## src/rtl/hazard_pkg.sv

```systemverilog
// Shared types and constants for the pipeline hazard/issue controller.
// The optional statistics block is enabled by PIPE_HAZARD_CTRL_STATS_EN.
package hazard_pkg;

    typedef enum logic {
        RUN   = 1'b0,
        BWAIT = 1'b1
    } hz_state_t;

    localparam int HZ_NREG = 16;
    localparam int HZ_AW   = 4;

    // Bit positions in the sticky error-cause vector
    localparam int ERR_NCAUSE   = 3;
    localparam int ERR_DEC_ZERO = 0;
    localparam int ERR_PC_RUN   = 1;
    localparam int ERR_WDOG     = 2;

endpackage

```

## src/rtl/pend_scoreboard.sv

```systemverilog
// Per-register count of in-flight writes: inc on issue, dec on writeback,
// two source read ports and a counter-full check on the destination.
module pend_scoreboard
    import hazard_pkg::*;
#(
    parameter int NREG = HZ_NREG,
    parameter int AW   = HZ_AW,
    parameter int CW   = 2
) (
    input  logic          clk,
    input  logic          rst,
    input  logic          inc_en,
    input  logic [AW-1:0] inc_addr,
    input  logic          dec_en,
    input  logic [AW-1:0] dec_addr,
    input  logic [AW-1:0] ra1,
    input  logic [AW-1:0] ra2,
    input  logic [AW-1:0] wa,
    output logic [CW-1:0] rd1,
    output logic [CW-1:0] rd2,
    output logic          wa_full,
    output logic          any_pend,
    output logic          dec_err
);

    logic [CW-1:0]   r_pend [NREG];
    logic [NREG-1:0] w_inc_hit;
    logic [NREG-1:0] w_dec_hit;

    always_comb begin
        w_inc_hit = '0;
        w_dec_hit = '0;
        any_pend  = 1'b0;
        for (int unsigned i = 0; i < NREG; i++) begin
            w_inc_hit[i] = inc_en && (inc_addr == AW'(i));
            w_dec_hit[i] = dec_en && (dec_addr == AW'(i));
            any_pend     = any_pend | (r_pend[i] != '0);
        end
    end

    assign rd1     = r_pend[ra1];
    assign rd2     = r_pend[ra2];
    assign wa_full = (r_pend[wa] == '1);
    // A writeback cancelled by a same-cycle issue to that register is not an underflow
    assign dec_err = dec_en && (r_pend[dec_addr] == '0) &&
                     !(inc_en && (inc_addr == dec_addr));

    always_ff @(posedge clk) begin
        if (!rst) begin
            for (int unsigned i = 0; i < NREG; i++) begin
                r_pend[i] <= '0;
            end
        end else begin
            for (int unsigned i = 0; i < NREG; i++) begin
                if (w_inc_hit[i] && !w_dec_hit[i] && (r_pend[i] != '1)) begin
                    r_pend[i] <= r_pend[i] + 1'b1;
                end else if (w_dec_hit[i] && !w_inc_hit[i] && (r_pend[i] != '0)) begin
                    r_pend[i] <= r_pend[i] - 1'b1;
                end
            end
        end
    end

endmodule

```

## src/rtl/pipe_hazard_ctrl.sv

```systemverilog
// Issue/fetch controller: scoreboard-based stall, branch wait with watchdog.
// Define PIPE_HAZARD_CTRL_STATS_EN to build the stall/branch statistics counters.
module pipe_hazard_ctrl
    import hazard_pkg::*;
#(
    parameter int NREG = HZ_NREG,
    parameter int AW   = HZ_AW,
    parameter int CW   = 2,
    parameter int BMAX = 15,
    parameter int STW  = 16
) (
    input  logic           clk,
    input  logic           rst,
    input  logic           validD,
    input  logic [AW-1:0]  ra1D,
    input  logic [AW-1:0]  ra2D,
    input  logic           use1D,
    input  logic           use2D,
    input  logic [AW-1:0]  wa3D,
    input  logic           regWriteD,
    input  logic           branchD,
    input  logic           regWriteW,
    input  logic [AW-1:0]  WA3W,
    input  logic           PCSrcW,
    output logic           issue,
    output logic           stallF,
    output logic           flushE,
    output logic           busy,
    output logic           err,
    output logic [STW-1:0] stallCnt,
    output logic [STW-1:0] brCnt
);

    localparam int BW = $clog2(BMAX + 1);

    hz_state_t               r_state;
    hz_state_t               w_state_nxt;
    logic [BW-1:0]           r_bcnt;
    logic [BW-1:0]           w_bcnt_nxt;
    logic [ERR_NCAUSE-1:0]   r_cause;
    logic [ERR_NCAUSE-1:0]   w_cause_set;
    logic [CW-1:0]           w_rd1;
    logic [CW-1:0]           w_rd2;
    logic                    w_full;
    logic                    w_any_pend;
    logic                    w_dec_err;
    logic                    w_hz;
    logic                    w_issue;
    logic                    w_stallF;
    logic                    w_flushE;

    pend_scoreboard #(
        .NREG (NREG),
        .AW   (AW),
        .CW   (CW)
    ) u_sb (
        .clk      (clk),
        .rst      (rst),
        .inc_en   (w_issue & regWriteD),
        .inc_addr (wa3D),
        .dec_en   (regWriteW),
        .dec_addr (WA3W),
        .ra1      (ra1D),
        .ra2      (ra2D),
        .wa       (wa3D),
        .rd1      (w_rd1),
        .rd2      (w_rd2),
        .wa_full  (w_full),
        .any_pend (w_any_pend),
        .dec_err  (w_dec_err)
    );

    assign w_hz = (use1D && (w_rd1 != '0)) ||
                  (use2D && (w_rd2 != '0)) ||
                  (regWriteD && w_full);

    always_comb begin
        w_state_nxt = r_state;
        w_bcnt_nxt  = r_bcnt;
        w_cause_set = '0;
        w_issue     = 1'b0;
        w_stallF    = 1'b1;
        w_flushE    = 1'b1;
        if (rst) begin
            w_cause_set[ERR_DEC_ZERO] = w_dec_err;
            unique case (r_state)
                RUN: begin
                    w_issue  = validD & ~w_hz;
                    w_stallF = PCSrcW ? 1'b0 : ~(w_issue & ~branchD);
                    w_flushE = ~w_issue;
                    w_cause_set[ERR_PC_RUN] = PCSrcW;
                    if (w_issue && branchD) begin
                        w_state_nxt = BWAIT;
                        w_bcnt_nxt  = '0;
                    end
                end
                BWAIT: begin
                    w_stallF = ~PCSrcW;
                    if (PCSrcW) begin
                        w_state_nxt = RUN;
                    end else if (r_bcnt == BW'(BMAX - 1)) begin
                        w_state_nxt = RUN;
                        w_cause_set[ERR_WDOG] = 1'b1;
                    end else begin
                        w_bcnt_nxt = r_bcnt + 1'b1;
                    end
                end
                default: w_state_nxt = RUN;
            endcase
        end
    end

    always_ff @(posedge clk) begin
        if (!rst) begin
            r_state <= RUN;
            r_bcnt  <= '0;
            r_cause <= '0;
        end else begin
            r_state <= w_state_nxt;
            r_bcnt  <= w_bcnt_nxt;
            r_cause <= r_cause | w_cause_set;
        end
    end

    assign issue  = w_issue;
    assign stallF = w_stallF;
    assign flushE = w_flushE;
    assign busy   = w_any_pend | (r_state == BWAIT);
    assign err    = |r_cause;

`ifdef PIPE_HAZARD_CTRL_STATS_EN
    logic [STW-1:0] r_stall_cnt;
    logic [STW-1:0] r_br_cnt;

    always_ff @(posedge clk) begin
        if (!rst) begin
            r_stall_cnt <= '0;
            r_br_cnt    <= '0;
        end else begin
            if ((r_state == RUN) && validD && w_hz && (r_stall_cnt != '1)) begin
                r_stall_cnt <= r_stall_cnt + 1'b1;
            end
            if ((r_state == BWAIT) && (r_br_cnt != '1)) begin
                r_br_cnt <= r_br_cnt + 1'b1;
            end
        end
    end

    assign stallCnt = r_stall_cnt;
    assign brCnt    = r_br_cnt;
`else
    assign stallCnt = '0;
    assign brCnt    = '0;
`endif

endmodule
```

## config.mk

```make
export PLATFORM = asap7
export DESIGN_NAME = pipe_hazard_ctrl
export DESIGN_NICKNAME = d
export VERILOG_FILES = /design/src/rtl/hazard_pkg.sv /design/src/rtl/pend_scoreboard.sv /design/src/rtl/pipe_hazard_ctrl.sv
export SDC_FILE = /design/constraint.sdc
export NUM_CORES = 1
export LEC_CHECK = 0
export BUFFER_PORTS_ARGS = -buffer_cell BUFx3_ASAP7_75t_R
export CORE_MARGIN = 1.5
export CORE_UTILIZATION = 55
export CORNER = WC
export CTS_BUF_LIST = BUFx2_ASAP7_75t_R
export CTS_CLUSTER_SIZE = 28
export DETAILED_ROUTE_END_ITERATION = 12
export PLACE_DENSITY_LB_ADDON = 0.08
export SETUP_SLACK_MARGIN = 5.0
export SYNTH_ARGS = -nofsm -noshare
export SYNTH_HDL_FRONTEND = slang
export SYNTH_SLANG_ARGS = --single-unit
export TNS_END_PERCENT = 20
```

## constraint.sdc

```tcl
# times in ps, capacitances in fF
create_clock -name clk -period 718 [get_ports clk]
set_input_delay 35.9 -clock clk [delete_from_list [all_inputs] [get_ports clk]]
set_output_delay 35.9 -clock clk [all_outputs]
set_load 2 [all_outputs]
```

# --- Word level (Yosys, flattened, before mapping) ---
# Memory sizes are Yosys's and may differ from the RTL's.
# Cells that the tools add are included.
totals:
  in_bits: 25
  reg_bits: 8
  latchBits: 0
  word_cells: 473
  n_memories: 1
  ramBits: 32
  romBits: 0
op_classes:
  n_mul: 0
  muxes: 165
  shifts: 0
  bitwise: 58
  n_eq_ne: 52
  order_cmp: 0
  n_addsub: 33
  reduce_logical: 161
  div: 0
mem_list:
  columns: ["name", "depth", "word_bits", "read_ports", "rd_clocked_by_memory_dff", "wr", "line_no", "text"]
  rows:
  - ["u_sb.r_pend", 16, 2, 20, 0, 16, "pend_scoreboard.sv:26", "logic [CW-1:0] r_pend [NREG];"]
op_table:
  columns: ["cell", "count"]
  rows:
  - ["1-bit 2-to-1 mux", 126]
  - ["1-bit logical AND", 103]
  - ["4-bit equality test (second input constant)", 17]
  - ["2-bit 2-to-1 mux", 32]
  - ["1-bit OR", 48]
  - ["2-bit inequality test (second input constant)", 19]
  - ["2-bit nonzero test", 18]
  - ["1-bit logical NOT", 33]
  - ["2-bit by 1-bit adder with 2-bit output (second input constant)", 16]
  - ["4-bit by 3-bit equality test with 1-bit output (second input constant)", 8]
  - ["2-bit by 1-bit subtractor with 2-bit output (second input constant)", 16]
  - ["4-bit by 2-bit equality test with 1-bit output (second input constant)", 4]
  - ["4-bit 2-to-1 mux", 3]
  - ["4-bit by 1-bit equality test with 1-bit output (second input constant)", 2]
  - ["4-bit logical NOT", 2]
  - ["4-bit one-hot mux with 2 select lines", 1]
  - ["1-bit NOT", 6]
  - ["4-bit by 1-bit adder with 4-bit output (second input constant)", 1]
  - ["4-bit equality test", 1]
  - ["1-bit one-hot mux with 2 select lines", 2]
  - ["1-bit bitwise AND", 3]
  - ["3-bit 2-to-1 mux", 1]
  - ["3-bit OR", 1]
  - ["3-bit AND reduction", 1]
  - ["other kinds (4)", 5]

# --- Longest topological paths before layout ---
# Gate-level depths: netlist (run 1).
# An unclocked memory read counts as a cell.
depth:
  ltp_word: 19
  mapped_depth: 13
  depth_no_buf: 9

# --- Cells and area by module ---
# From an unflattened synthesis (run 1), not the netlist that was laid out.
hier_totals:
  hier_cells: 622
  area_unflattened_um2: 66.791
by_module_without_submodules:
  columns: ["mod", "instances", "seq_area_each_um2", "area_each_um2", "cells_per_inst"]
  rows:
  - ["pend_scoreboard", 1, 9.331, 56.745, 527]
  - ["pipe_hazard_ctrl", 1, 2.333, 10.046, 95]

# --- Least setup slack after synthesis (run 1) ---
# OpenSTA, ideal clock, no wires.
synth_timing:
  path_kind: "reg2reg"
  startpoint: "mem u_sb.r_pend[6][1]"
  endpoint: "mem u_sb.r_pend[15][1]"
  path_buffers: 2
  synth_period_minus_slack_ps: 616.7
  stages_incl_launch_ff: 12
  arrival_time_ps: 589.0
  t_required_ps: 690.2
  setup_slack_ps: 101.3
  setup_ps: 27.8
  path_cell_list: "DFFHQNx1 -> NAND2x1 -> OA211x2 -> OR4x1 -> AND2x2 -> AO32x1 -> OR3x1 -> BUFx6f -> BUFx6f -> OR3x1 -> AO221x1 -> INVx2"
synth_lines:
  columns: ["item", "line_no"]
  rows:
  - ["from (decl)", "pend_scoreboard.sv:26"]

==> results of run 1 <==
worst max path at each step:
stage	slack (ps)	end
3_3_place_gp	70	u_sb.r_pend[6][0]$_SDFFCE_PN0P_
5_1_grt	28	u_sb.r_pend[6][0]$_SDFFCE_PN0P_
4_1_cts	56	u_sb.r_pend[6][0]$_SDFFCE_PN0P_
3_5_place_dp	64	u_sb.r_pend[6][0]$_SDFFCE_PN0P_
2_1_floorplan	101	u_sb.r_pend[15][1]$_SDFFCE_PN0P_
6_report	45	u_sb.r_pend[6][0]$_SDFFCE_PN0P_
state kept, by name, summed over array words and instances, names as in the netlist:
register / count
u_sb.r_pend: 32
r_cause: 3
r_bcnt: 4
r_state: 1
cell type report:
class	instances	area, um2
fill	632	45.6
tie	32	1.40
timing repair buffer	47	3.86
sequential	40	11.7
multi-input combinational	381	40.3
inverter	55	2.48
clock inverter	2	0.131
clock buffer	6	0.437
tap	76	2.22
stage by stage:
stage | cells | util [%] | cell area, um2 | worst slack (ps) | total power [W]
2_1_floorplan | 591 | - | 62.6 | 101 | 0.0000850
3_3_place_gp | 630 | 57.2 | 61.8 | 70.4 | 0.0000878
3_5_place_dp | 630 | 57.2 | 61.8 | 64.1 | 0.0000879
4_1_cts | 639 | 57.8 | 62.4 | 56.0 | 0.000112
5_1_grt | 639 | 57.8 | 62.4 | 28.1 | 0.000115
6_report | 639 | 57.8 | 62.4 | 45.2 | 0.000112
layer usage:
metal	up-vias	global-route usage, %	share of wire (%)
M4	29	2.14	11
M6	0	0	0
M5	0	1.50	1.8
M2	2642	22.6	41
M1	1912	-	-
M7	-	0	0
M3	377	17.8	47
cell usage after synthesis (all sizes together), types with 13 or more instances:
cell	count
AND2	17
AND3	52
AND4	13
AO21	23
AOI21	13
BUF	83
DFFHQN	40
INV	55
NAND2	55
NOR2	14
OA21	13
OA211	49
OAI21	17
OR3	30
OR4	18
power groups by stage:
stage / Clock, W / Combinational [W] / Sequential [W]
after detailed placement: 0 / 0.0000320 / 0.0000559
after CTS: 0.0000258 / 0.0000322 / 0.0000537
after global routing: 0.0000273 / 0.0000340 / 0.0000538
after floorplan: 0 / 0.0000297 / 0.0000553
after global placement: 0 / 0.0000319 / 0.0000559
final: 0.0000256 / 0.0000325 / 0.0000537
cells by family after synthesis:
group | synth area share (%)
AND/OR/NAND/NOR | 35.6
buffers and inverters | 15.2
XOR/XNOR | 3.66
other | 0.0714
AO/OA/AOI/OAI | 26.4
flip-flops | 19.0
critical path, delay by kind of cell, from the launching register on:
kind / cells / cell delay, ps
DFF: 1 / 143
AOI/OAI and AO/OA: 3 / 122
and+or+nand+nor: 6 / 392
==> out/qor.csv, run 1 <==
stage;metric;value;unit
yosys;ys flop type;DFFHQNx1;
finish;fraction of layout cells with a size suffix above 1;29.7;%
global_route;largest net degree at the start of global routing;40;
hold_path;Hold Crit Class;input pin to flop;
sta;Pins Over Slew Limit;0;
routing;vias per std cell;7.76;
hold_path;hold path depth;3;
critical_path;Crit Path Category;flop to flop;
critical_path;Reg-to-Reg End;u_sb.r_pend[6][0]$_SDFFCE_PN0P_;
critical_path;Reg-to-Reg Start;u_sb.r_pend[2][1]$_SDFFCE_PN0P_;
sta;final-report hold violation count;0;
critical_path;element type at the critical path start;flop;
finish;most frequent cells in the layout;NAND2x1, AND3x1, INVx1;
critical_path;critical path arrival;742;ps
yosys;FFs w/ async S/R, synth;0;%
die;starting density of the core;56.7;%
yosys;Synth cell types;35;
hold_path;Hold Path End;r_cause[0]$_SDFF_PN0_;
cts;# clock sinks;40;
routing;drc violations;0;
cts;Post-CTS Setup Repair Bufs;0;
critical_path;CP Capture Type;flop;
global_route;Tot GR Track Use;9.09;%
yosys;Synth Cell Area;61.3;um2
routing;routed wire length per instance;2.21;um
die;Die H;13.6;um
power;Comb pwr share;29.1;%
sta;worst hold slack;11.5;ps
cts;CTS tree;built;
finish;# nets final;587;
yosys;top cells by area, synth;DFFHQNx1, OA211x2, BUFx2, NAND2x1, AND3x1;
sta;Max Fclk;1490;MHz
routing;Detailed Route Iter0 Violations;148;
routing;routed length on M3;662;um
cts;post-cts repair resize count;0;
sta;Setup Skew;11.1;ps
power;Pint;0.0000740;W
sta;RSZ-0062 raised after global routing;no;
routing;wl on M2;572;um
cts;later-pin clock latency in the skew report;86;ps
finish;commonest non-fill, non-tap cell in the layout;NAND2x1;
critical_path;critical path data required time;787;ps
power;sw frac;33.1;%
global_route;GRT overflow;0;
sta;Period minus WS final;673;ps
global_route;first-pass GRT wire length;2160;um
yosys;Yosys top cell area share;19.0;%
yosys;Post-Syn Instances;560;
critical_path;R2R setup slack;45;ps
die;die area;184;um2
sta;worst slew pin tran;173;ps
critical_path;Critical-path top delay cell;DFFHQNx1;
die;# IOs;62;
critical_path;CP max FO;9;
hold_path;Hold Startpoint;regWriteW;
place;port bufs;29;
yosys;synth warn;1;
sta;Final period util;93.7;%
yosys;sequential share of the synthesized area;19.0;%
yosys;Avg Inst Size Synth;0.109;um2
cts;Reg clk slew, reported paths;57;ps
routing;antenna-violating nets left;0;
finish;Area growth syn-to-layout;1.90;%
critical_path;reg2reg path depth;9;
power;P_leak;779;nW
power;Worst VDD drop;0.773;mV
finish;antenna diode count;0;
yosys;count of state elements after synthesis;40;
cts;hold_buf cts;1;
die;die width;13.6;um
run;Max-cap violations;0;
power;Clk pwr share;22.9;%
yosys;post-synth top area cell;DFFHQNx1;
routing;First-pass DRT Iterations;4;
routing;M4 wire len;150;um
routing;final wirelength;1410;um
sta;Setup violations, final;0;
sta;Fin Setup TNS;0;ps
place;HPWL Detailed;1090;um
die;FP Rows;38;
global_route;number of global-route vias before repair;4281;
outcome;outcome;complete, no violations;
cts;Root Driver;BUFx2;
routing;vias;4960;
critical_path;crit path from;u_sb.r_pend[2][1]$_SDFFCE_PN0P_;
power;NetSw;0.0000370;W
sta;slew margin rel.;46.0;%
place;GP Congestion;0.561;
power;Pwr Density;1790;mW/mm2
cts;CTS Buf Count;5;
critical_path;sequence of cells on the critical path;AND3x1, AOI211x1, OR4x1, AND3x1, AO32x1, OR4x1, OR5x1, NAND2x1, AO21x2;
power;Reg power frac;48.0;%
die;core area;108;um2
critical_path;Max stage delay on crit path;143;ps
cts;H-tree depth;2;
cts;CTS Buffer Depth;2;
Power figures use the tool's default switching activity.
==> inputs of run 2 (changes only) <==
--- a/config.mk
+++ b/config.mk
@@ -5,6 +5,7 @@
 export SDC_FILE = /design/constraint.sdc
 export NUM_CORES = 1
 export LEC_CHECK = 0
+export ABC_AREA = 1
 export BUFFER_PORTS_ARGS = -buffer_cell BUFx3_ASAP7_75t_R
 export CORE_MARGIN = 1.5
 export CORE_UTILIZATION = 55
@@ -12,6 +13,7 @@
 export CTS_BUF_LIST = BUFx2_ASAP7_75t_R
 export CTS_CLUSTER_SIZE = 28
 export DETAILED_ROUTE_END_ITERATION = 12
+export MAX_ROUTING_LAYER = M5
 export PLACE_DENSITY_LB_ADDON = 0.08
 export SETUP_SLACK_MARGIN = 5.0
 export SYNTH_ARGS = -nofsm -noshare
==> run 2 against run 1 <==
Clock-buffer cell count shrank 1. Non-clock buffer count shrank 5. Cell area grew 15%. Critical path type unchanged. Largest cell class unchanged. Largest power group is now combinational logic.
==> out/qor.csv, run 2 <==
stage;metric;value;unit;change
sta;RSZ-0062 raised after global routing;no;;
die;# IOs;62;;unchanged
finish;max reg flops;32;;unchanged
run;Max-cap violations;0;;unchanged
cts;Post-CTS Setup Repair Bufs;0;;unchanged
cts;# clock sinks;40;;unchanged
critical_path;critical path arrival;717;ps;-25 ps
die;Die H;14.2;um;+4.6%
place;HPWL Detailed;1280;um;+17%
critical_path;Crit Path Category;flop to flop;;
sta;Period minus WS final;649;ps;-23.5 ps
yosys;top cells by area, synth;DFFHQNx1, OAI21x1, NOR2x1, NAND3x1, NAND2x1;;
yosys;sequential share of the synthesized area;16.9;%;-2.1 points
critical_path;CP top delay family;simple AND/OR/NAND/NOR gates;;
critical_path;element type at the critical path start;flop;;
routing;Detailed Route Iter0 Violations;75;;-49%
sta;Setup violations, final;0;;unchanged
cts;CTS Buffer Depth;2;;unchanged
die;starting density of the core;57.3;%;+0.56 points
sta;Final period util;90.4;%;-3.3 points
power;Worst VDD drop;1.91;mV;+150%
routing;drc violations;0;;unchanged
critical_path;CP max FO;14;;+5
critical_path;critical path data required time;785;ps;-2 ps
outcome;outcome;complete, no violations;;
finish;commonest non-fill, non-tap cell in the layout;OAI21x1;;
routing;First-pass DRT Iterations;3;;-1
yosys;Synth cell types;36;;+2.9%
yosys;ys flop type;DFFHQNx1;;
critical_path;Critical-path top delay cell;DFFHQNx1;;
yosys;synth warn;1;;unchanged
finish;Area growth syn-to-layout;4.32;%;
yosys;Yosys top cell area share;16.9;%;-2.1 points
die;core area;120;um2;+11%
yosys;top-count cell post-synth;OAI21x1;;
sta;slew margin rel.;46.4;%;+0.41 points
power;P_leak;800;nW;+2.7%
sta;worst slew pin tran;171;ps;-1.30 ps
global_route;number of global-route vias before repair;4768;;+11%
routing;vias;5144;;+3.7%
sta;final-report hold violation count;0;;unchanged
critical_path;Reg-to-Reg End;u_sb.r_pend[8][0]$_SDFFCE_PN0P_;;
cts;CTS Buf Count;5;;unchanged
yosys;Avg Inst Size Synth;0.110;um2;+0.14%
die;FP Rows;40;;+5.3%
finish;fillcell total;743;;+18%
sta;Setup Skew;11.0;ps;-0.0520 ps
critical_path;number of stages on the worst setup path;13;;+4
routing;vias per std cell;7.02;;-9.6%
yosys;count of state elements after synthesis;40;;unchanged
global_route;largest net degree at the start of global routing;22;;-45%
cts;CTS tree;built;;
routing;antenna-violating nets left;0;;unchanged
place;GP Congestion;0.689;;+23%
critical_path;CP Capture Type;flop;;
power;Pwr Density;2540;mW/mm2;+42%
critical_path;crit path to;u_sb.r_pend[8][0]$_SDFFCE_PN0P_;;
cts;later-pin clock latency in the skew report;92;ps;+6 ps
finish;Largest Register;u_sb.r_pend;;
critical_path;R2R setup slack;69;ps;+24 ps
yosys;top cells by count, synth;OAI21x1, NOR2x1, INVx1;;
sta;Max Fclk;1540;MHz;+3.6%
critical_path;sequence of cells on the critical path;NAND2x1, NOR2x1, OAI21x1, NAND3x1, NAND2x1, NAND2x1, NAND3x2, NOR2x2, NAND2x2, NOR2x2, NAND3x1, NAND3x1, OAI21x1;;
global_route;Tot GR Track Use;12.4;%;+3.3 points
critical_path;reg2reg path depth;13;;+4
yosys;Synth Cell Area;68.8;um2;+12%
finish;# nets final;677;;+15%
die;die width;14.2;um;+4.6%
cts;H-tree depth;2;;unchanged
finish;fraction of layout cells with a size suffix above 1;18.8;%;-11 points
place;port bufs;29;;unchanged
yosys;FFs w/ async S/R, synth;0;%;unchanged
yosys;Post-Syn Instances;628;;+12%
sta;Fin Setup TNS;0;ps;unchanged
finish;most frequent cells in the layout;OAI21x1, NOR2x1, INVx1;;
cts;Root Driver;BUFx2;;
sta;Pins Over Slew Limit;0;;unchanged
finish;antenna diode count;0;;unchanged
yosys;post-synth top area cell;DFFHQNx1;;
global_route;GRT overflow;0;;unchanged
critical_path;crit path from;u_sb.r_pend[14][1]$_SDFFCE_PN0P_;;
finish;top flop regs;u_sb.r_pend (32), r_bcnt (4), r_cause (3);;
critical_path;Max stage delay on crit path;120;ps;-22 ps
critical_path;CP Buf/Inv Count;0;;unchanged
hold_path;Hold Crit Class;input pin to flop;;
global_route;first-pass GRT wire length;2410;um;+12%
cts;Reg clk slew, reported paths;70;ps;+13 ps
critical_path;Reg-to-Reg Start;u_sb.r_pend[14][1]$_SDFFCE_PN0P_;;
routing;final wirelength;1550;um;+9.9%
sta;worst hold slack;16.7;ps;+5.19 ps
routing;routed wire length per instance;2.11;um;-4.2%
die;die area;201;um2;+9.5%
==> run 2: changes by cell type in the layout (fill, tap and decap cells not counted), sizes merged, moves of 23 or more <==
| cell | before | now |
|---|---|---|
| AOI21 | 13 | 37 |
| NOR2 | 14 | 85 |
| INV | 57 | 80 |
| NAND3 | 4 | 37 |
| OA211 | 49 | 1 |
| OR3 | 30 | 5 |
| OAI21 | 17 | 84 |
==> run 2: how the worst min path moves through the flow <==
stage	end	cells past startpoint	startpoint	slack, ps
6_report	r_cause[0]$_SDFF_PN0_	4	regWriteW	17
5_1_grt	r_cause[0]$_SDFF_PN0_	4	regWriteW	10
4_1_cts	r_cause[0]$_SDFF_PN0_	4	regWriteW	14
3_5_place_dp	r_cause[0]$_SDFF_PN0_	1	r_cause[0]$_SDFF_PN0_	83
3_3_place_gp	r_cause[0]$_SDFF_PN0_	1	r_cause[0]$_SDFF_PN0_	82
2_1_floorplan	r_cause[1]$_SDFF_PN0_	3	PCSrcW	75
==> run 2: kinds of logic after synthesis <==
logic type	count (synthesis)	synth area share, %
xor gates and xnor gates	17	3.96
DFF	40	16.9
buffers and inverters	133	12.2
AOI/OAI and AO/OA	149	24.9
other	1	0.0636
and+or+nand+nor	288	41.9
==> run 2: what timing repair did <==
item                      4_1_cts  5_1_grt
hold buffers                    2        0
hold endpoints to repair        3        0
gates resized for setup         0        0
==> run 2: through the flow <==
step / util [%] / total power (W) / setup slack (ps) / cells / area [um2]
6_report: 59.8 / 0.000182 / 68.7 / 733 / 71.8
5_1_grt: 59.8 / 0.000189 / 46.4 / 733 / 71.8
4_1_cts: 59.8 / 0.000182 / 72.0 / 733 / 71.8
3_5_place_dp: 59.1 / 0.000156 / 64.3 / 723 / 71.0
3_3_place_gp: 59.1 / 0.000155 / 83.2 / 723 / 71.0
2_1_floorplan: - / 0.000146 / 155 / 659 / 70.2
==> run 2: cell type report <==
cell class / count / area [um2] / area share, %
repair buffers: 42 / 3.48 / 4.85
inverters: 77 / 3.56 / 4.96
flip-flops and latches: 40 / 11.7 / 16.2
clock buffers: 5 / 0.365 / 0.508
clock inverters: 3 / 0.277 / 0.386
tie cells: 32 / 1.40 / 1.95
multi-input cells: 454 / 48.7 / 67.9
well taps: 80 / 2.33 / 3.25
==> run 2: power by group <==
| group | leakage [nW] | internal, W | total, W | switching (W) |
|---|---|---|---|---|
| Sequential | 107 | 0.0000618 | 0.0000722 | 0.0000103 |
| Clock | 9.31 | 0.00000763 | 0.0000280 | 0.0000204 |
| Combinational | 684 | 0.0000340 | 0.0000821 | 0.0000474 |
| Total | 800 | 0.000103 | 0.000182 | 0.0000781 |
==> run 2: worst reg2reg max path, stage delays in order (launching register included) <==
cell and delay (ps):
DFFHQNx1 120, NAND2x1 68, NOR2x1 34, OAI21x1 26
NAND3x1 20, NAND2x1 23, NAND2x1 24, NAND3x2 42
NOR2x2 45, NAND2x2 75, NOR2x2 49, NAND3x1 47
NAND3x1 31, OAI21x1 24
==> run 2: layer usage <==
layer  global-route usage, %  routed length [um]  up-vias
M4                      1.69                 118       55
M7                         -                   0        -
M5                      2.43                  50        0
M3                      20.3                 787      279
M1                         -                   -     2034
M2                      21.4                 592     2776
M6                         -                   0        0
==> inputs of run 3 (changes only) <==
--- a/config.mk
+++ b/config.mk
@@ -8,7 +8,7 @@
 export ABC_AREA = 1
 export BUFFER_PORTS_ARGS = -buffer_cell BUFx3_ASAP7_75t_R
 export CORE_MARGIN = 1.5
-export CORE_UTILIZATION = 55
+export CORE_UTILIZATION = 35
 export CORNER = WC
 export CTS_BUF_LIST = BUFx2_ASAP7_75t_R
 export CTS_CLUSTER_SIZE = 28
==> constraint.sdc (replaced) <==
# times in ps, capacitances in fF
create_clock -name clk -period 520 [get_ports clk]
set_input_delay 26 -clock clk [delete_from_list [all_inputs] [get_ports clk]]
set_output_delay 26 -clock clk [all_outputs]
set_load 2 [all_outputs]
==> run 3 against run 2 <==
The run now ends with setup timing unresolved. Die area up 44%. Routed wire length is 17% higher. Clock-buffer cell count unchanged. Flip-flop and latch count did not move. Sequential power is 30% higher. Non-clock buffer count is 86 higher. Clock skew fell by 0.36 ps. Power rose by 50%. Combinational power is 73% higher. Clock power up 34%. Cell area rose by 13%.
==> out/qor.csv, run 3 (synthesis results as in run 2) <==
stage;metric;value;unit;change
critical_path;reg2reg path depth;14;;+1
routing;drc violations;0;;unchanged
critical_path;Crit Path Category;flop to output pin;;
run;Max-cap violations;0;;unchanged
die;core area;193;um2;+60%
global_route;GRT overflow;0;;unchanged
sta;Period minus WS final;575;ps;
global_route;GRT M3 Usage;16.5;%;-3.7 points
outcome;outcome;finished, violations left;;
sta;final-report hold violation count;0;;unchanged
power;Worst VDD drop;0.857;mV;-55%
sta;worst hold slack;12.0;ps;-4.66 ps
finish;commonest non-fill, non-tap cell in the layout;OAI21x1;;
global_route;M4 GRT Util;1.26;%;-0.44 points
critical_path;critical path arrival;549;ps;-167 ps
routing;antenna-violating nets left;0;;unchanged
cts;Root Driver;BUFx2;;
global_route;Tot GR Track Use;10.1;%;-2.3 points
die;starting density of the core;35.7;%;-22 points
sta;Final period util;111;%;
routing;routed wire length per instance;2.15;um;+1.9%
finish;Largest Register;u_sb.r_pend;;
routing;final wirelength;1810;um;+17%
global_route;M2 Track Usage GR;17.6;%;-3.8 points
sta;Setup violations, final;41;;+41
sta;Pins Over Slew Limit;0;;unchanged
hold_path;Hold Startpoint;regWriteW;;
critical_path;CP Capture Type;output pin;;
cts;later-pin clock latency in the skew report;91;ps;about the same
sta;slew margin rel.;39.5;%;-6.9 points
die;# IOs;62;;unchanged
critical_path;element type at the critical path start;flop;;
hold_path;Hold Crit Class;input pin to flop;;
sta;Setup Skew;10.7;ps;-0.359 ps
die;die area;290;um2;+44%
finish;most frequent cells in the layout;OAI21x1, NOR2x1, INVx1;;
sta;Max Fclk;1740;MHz;
place;port bufs;29;;unchanged
cts;Reg clk slew, reported paths;69;ps;-2 ps
routing;vias per std cell;6.51;;-7.3%
finish;Util after Layout;42.2;%;-18 points
cts;CTS Buffer Depth;2;;unchanged
sta;slack of the critical path;-55.4;ps;-124 ps
critical_path;Reg-to-Reg Start;u_sb.r_pend[0][1]$_SDFFCE_PN0P_;;
place;HPWL Detailed;1500;um;+17%
global_route;largest net degree at the start of global routing;37;;+68%
critical_path;R2R setup slack;-54;ps;-123 ps
place;GP Congestion;0.633;;-8.1%
routing;Detailed Route Iter0 Violations;57;;-24%
cts;# clock sinks;40;;unchanged
finish;antenna diode count;0;;unchanged
global_route;first-pass GRT wire length;2790;um;+16%
routing;vias;5472;;+6.4%
sta;Fin Setup TNS;-1758;ps;-1758 ps
critical_path;critical path data required time;494;ps;-291 ps
die;die width;17.0;um;+20%
critical_path;CP max FO;4;;-10
finish;# nets final;763;;+13%
power;P_leak;965;nW;+21%
critical_path;Reg-to-Reg End;u_sb.r_pend[12][0]$_SDFFCE_PN0P_;;
sta;RSZ-0062 raised after global routing;yes;;
cts;CTS tree;built;;
die;Die H;17.0;um;+20%
finish;fraction of layout cells with a size suffix above 1;30.4;%;+12 points
finish;max reg flops;32;;unchanged
global_route;GRT Max-Usage Layer;M2;;
global_route;number of global-route vias before repair;5271;;+11%
finish;fillcell total;1082;;+46%
hold_path;Hold Path End;r_cause[0]$_SDFF_PN0_;;
cts;CTS Buf Count;5;;unchanged
finish;Area growth syn-to-layout;18.0;%;
die;FP Rows;51;;+28%
finish;top flop regs;u_sb.r_pend (32), r_bcnt (4), r_cause (3);;
cts;H-tree depth;2;;unchanged
sta;worst slew pin tran;193;ps;+22.1 ps
hold_path;hold path depth;4;;unchanged
routing;First-pass DRT Iterations;4;;+1
power;Pwr Density;3360;mW/mm2;+32%
outcome;failing checks;setup timing;;
-- run 3: what timing repair did --
| item | CTS | global route |
|---|---|---|
| hold endpoints to repair | 2 | 0 |
| setup endpoints to repair | 41 | 41 |
| hold buffers | 1 | 0 |
| pin swaps | 15 | 9 |
| cloned | 0 | 0 |
| setup buffers | 9 | 7 |
| resized for setup | 25 | 6 |
-- run 3: worst max path at each step --
stage | from | slack, ps | endpoint
after global placement | u_sb.r_pend[9][1]$_DFFE_PP_ | -59 | u_sb.r_pend[7][1]$_SDFFCE_PN0P_
final | u_sb.r_pend[0][1]$_SDFFCE_PN0P_ | -55 | stallF
after floorplan | u_sb.r_pend[11][0]$_SDFFCE_PN0P_ | -34 | u_sb.r_pend[12][0]$_SDFFCE_PN0P_
after global routing | u_sb.r_pend[0][1]$_SDFFCE_PN0P_ | -80 | stallF
after detailed placement | u_sb.r_pend[9][1]$_DFFE_PP_ | -63 | u_sb.r_pend[7][1]$_SDFFCE_PN0P_
after CTS | u_sb.r_pend[0][0]$_SDFFCE_PN0P_ | -63 | stallF
-- run 3: per-stage QoR --
stage          instance area [um2]  power, W  worst slack, ps  cells
2_1_floorplan                 70.2  0.000202            -34.2    659
3_5_place_dp                  77.5  0.000231            -62.7    816
5_1_grt                       81.2  0.000284            -80.4    841
3_3_place_gp                  77.5  0.000231            -59.2    816
4_1_cts                       80.4  0.000273            -63.3    834
6_report                      81.2  0.000273            -55.4    841
-- run 3: power by group --
| part | total [W] | internal, W | switching (W) |
|---|---|---|---|
| combinational | 0.000142 | 0.0000632 | 0.0000775 |
| sequential | 0.0000938 | 0.0000852 | 0.00000842 |
| clock | 0.0000376 | 0.00000972 | 0.0000278 |
| total | 0.000273 | 0.000158 | 0.000114 |
-- run 3: area by class of cell --
class | instances | area [um2] | share of cell area (%)
Multi-Input combinational cell | 454 | 50.2 | 61.9
Sequential cell | 40 | 11.7 | 14.4
Timing Repair Buffer | 128 | 10.7 | 13.2
Inverter | 77 | 3.57 | 4.40
Tap cell | 102 | 2.97 | 3.66
Tie cell | 32 | 1.40 | 1.72
Clock buffer | 5 | 0.365 | 0.449
Clock inverter | 3 | 0.219 | 0.269
-- run 3: worst max-delay path, cell delays in order (launching register included) --
cell and delay [ps]:
DFFHQNx1 122, NAND2x1 51, NOR2x1 27, OAI21x1 25, NAND3x1 18, AOI21x1 23
NAND2x1 29, NAND3x2 32, NOR2x2 30, BUFx6f 37, AOI22x1 21, BUFx3 39
-- run 3: routing by layer --
metal,share of wire [%],wire length [um]
M4,4.6,84
M2,41,735
M5,3.4,62
M3,51,929
M6,0,0
M7,0,0
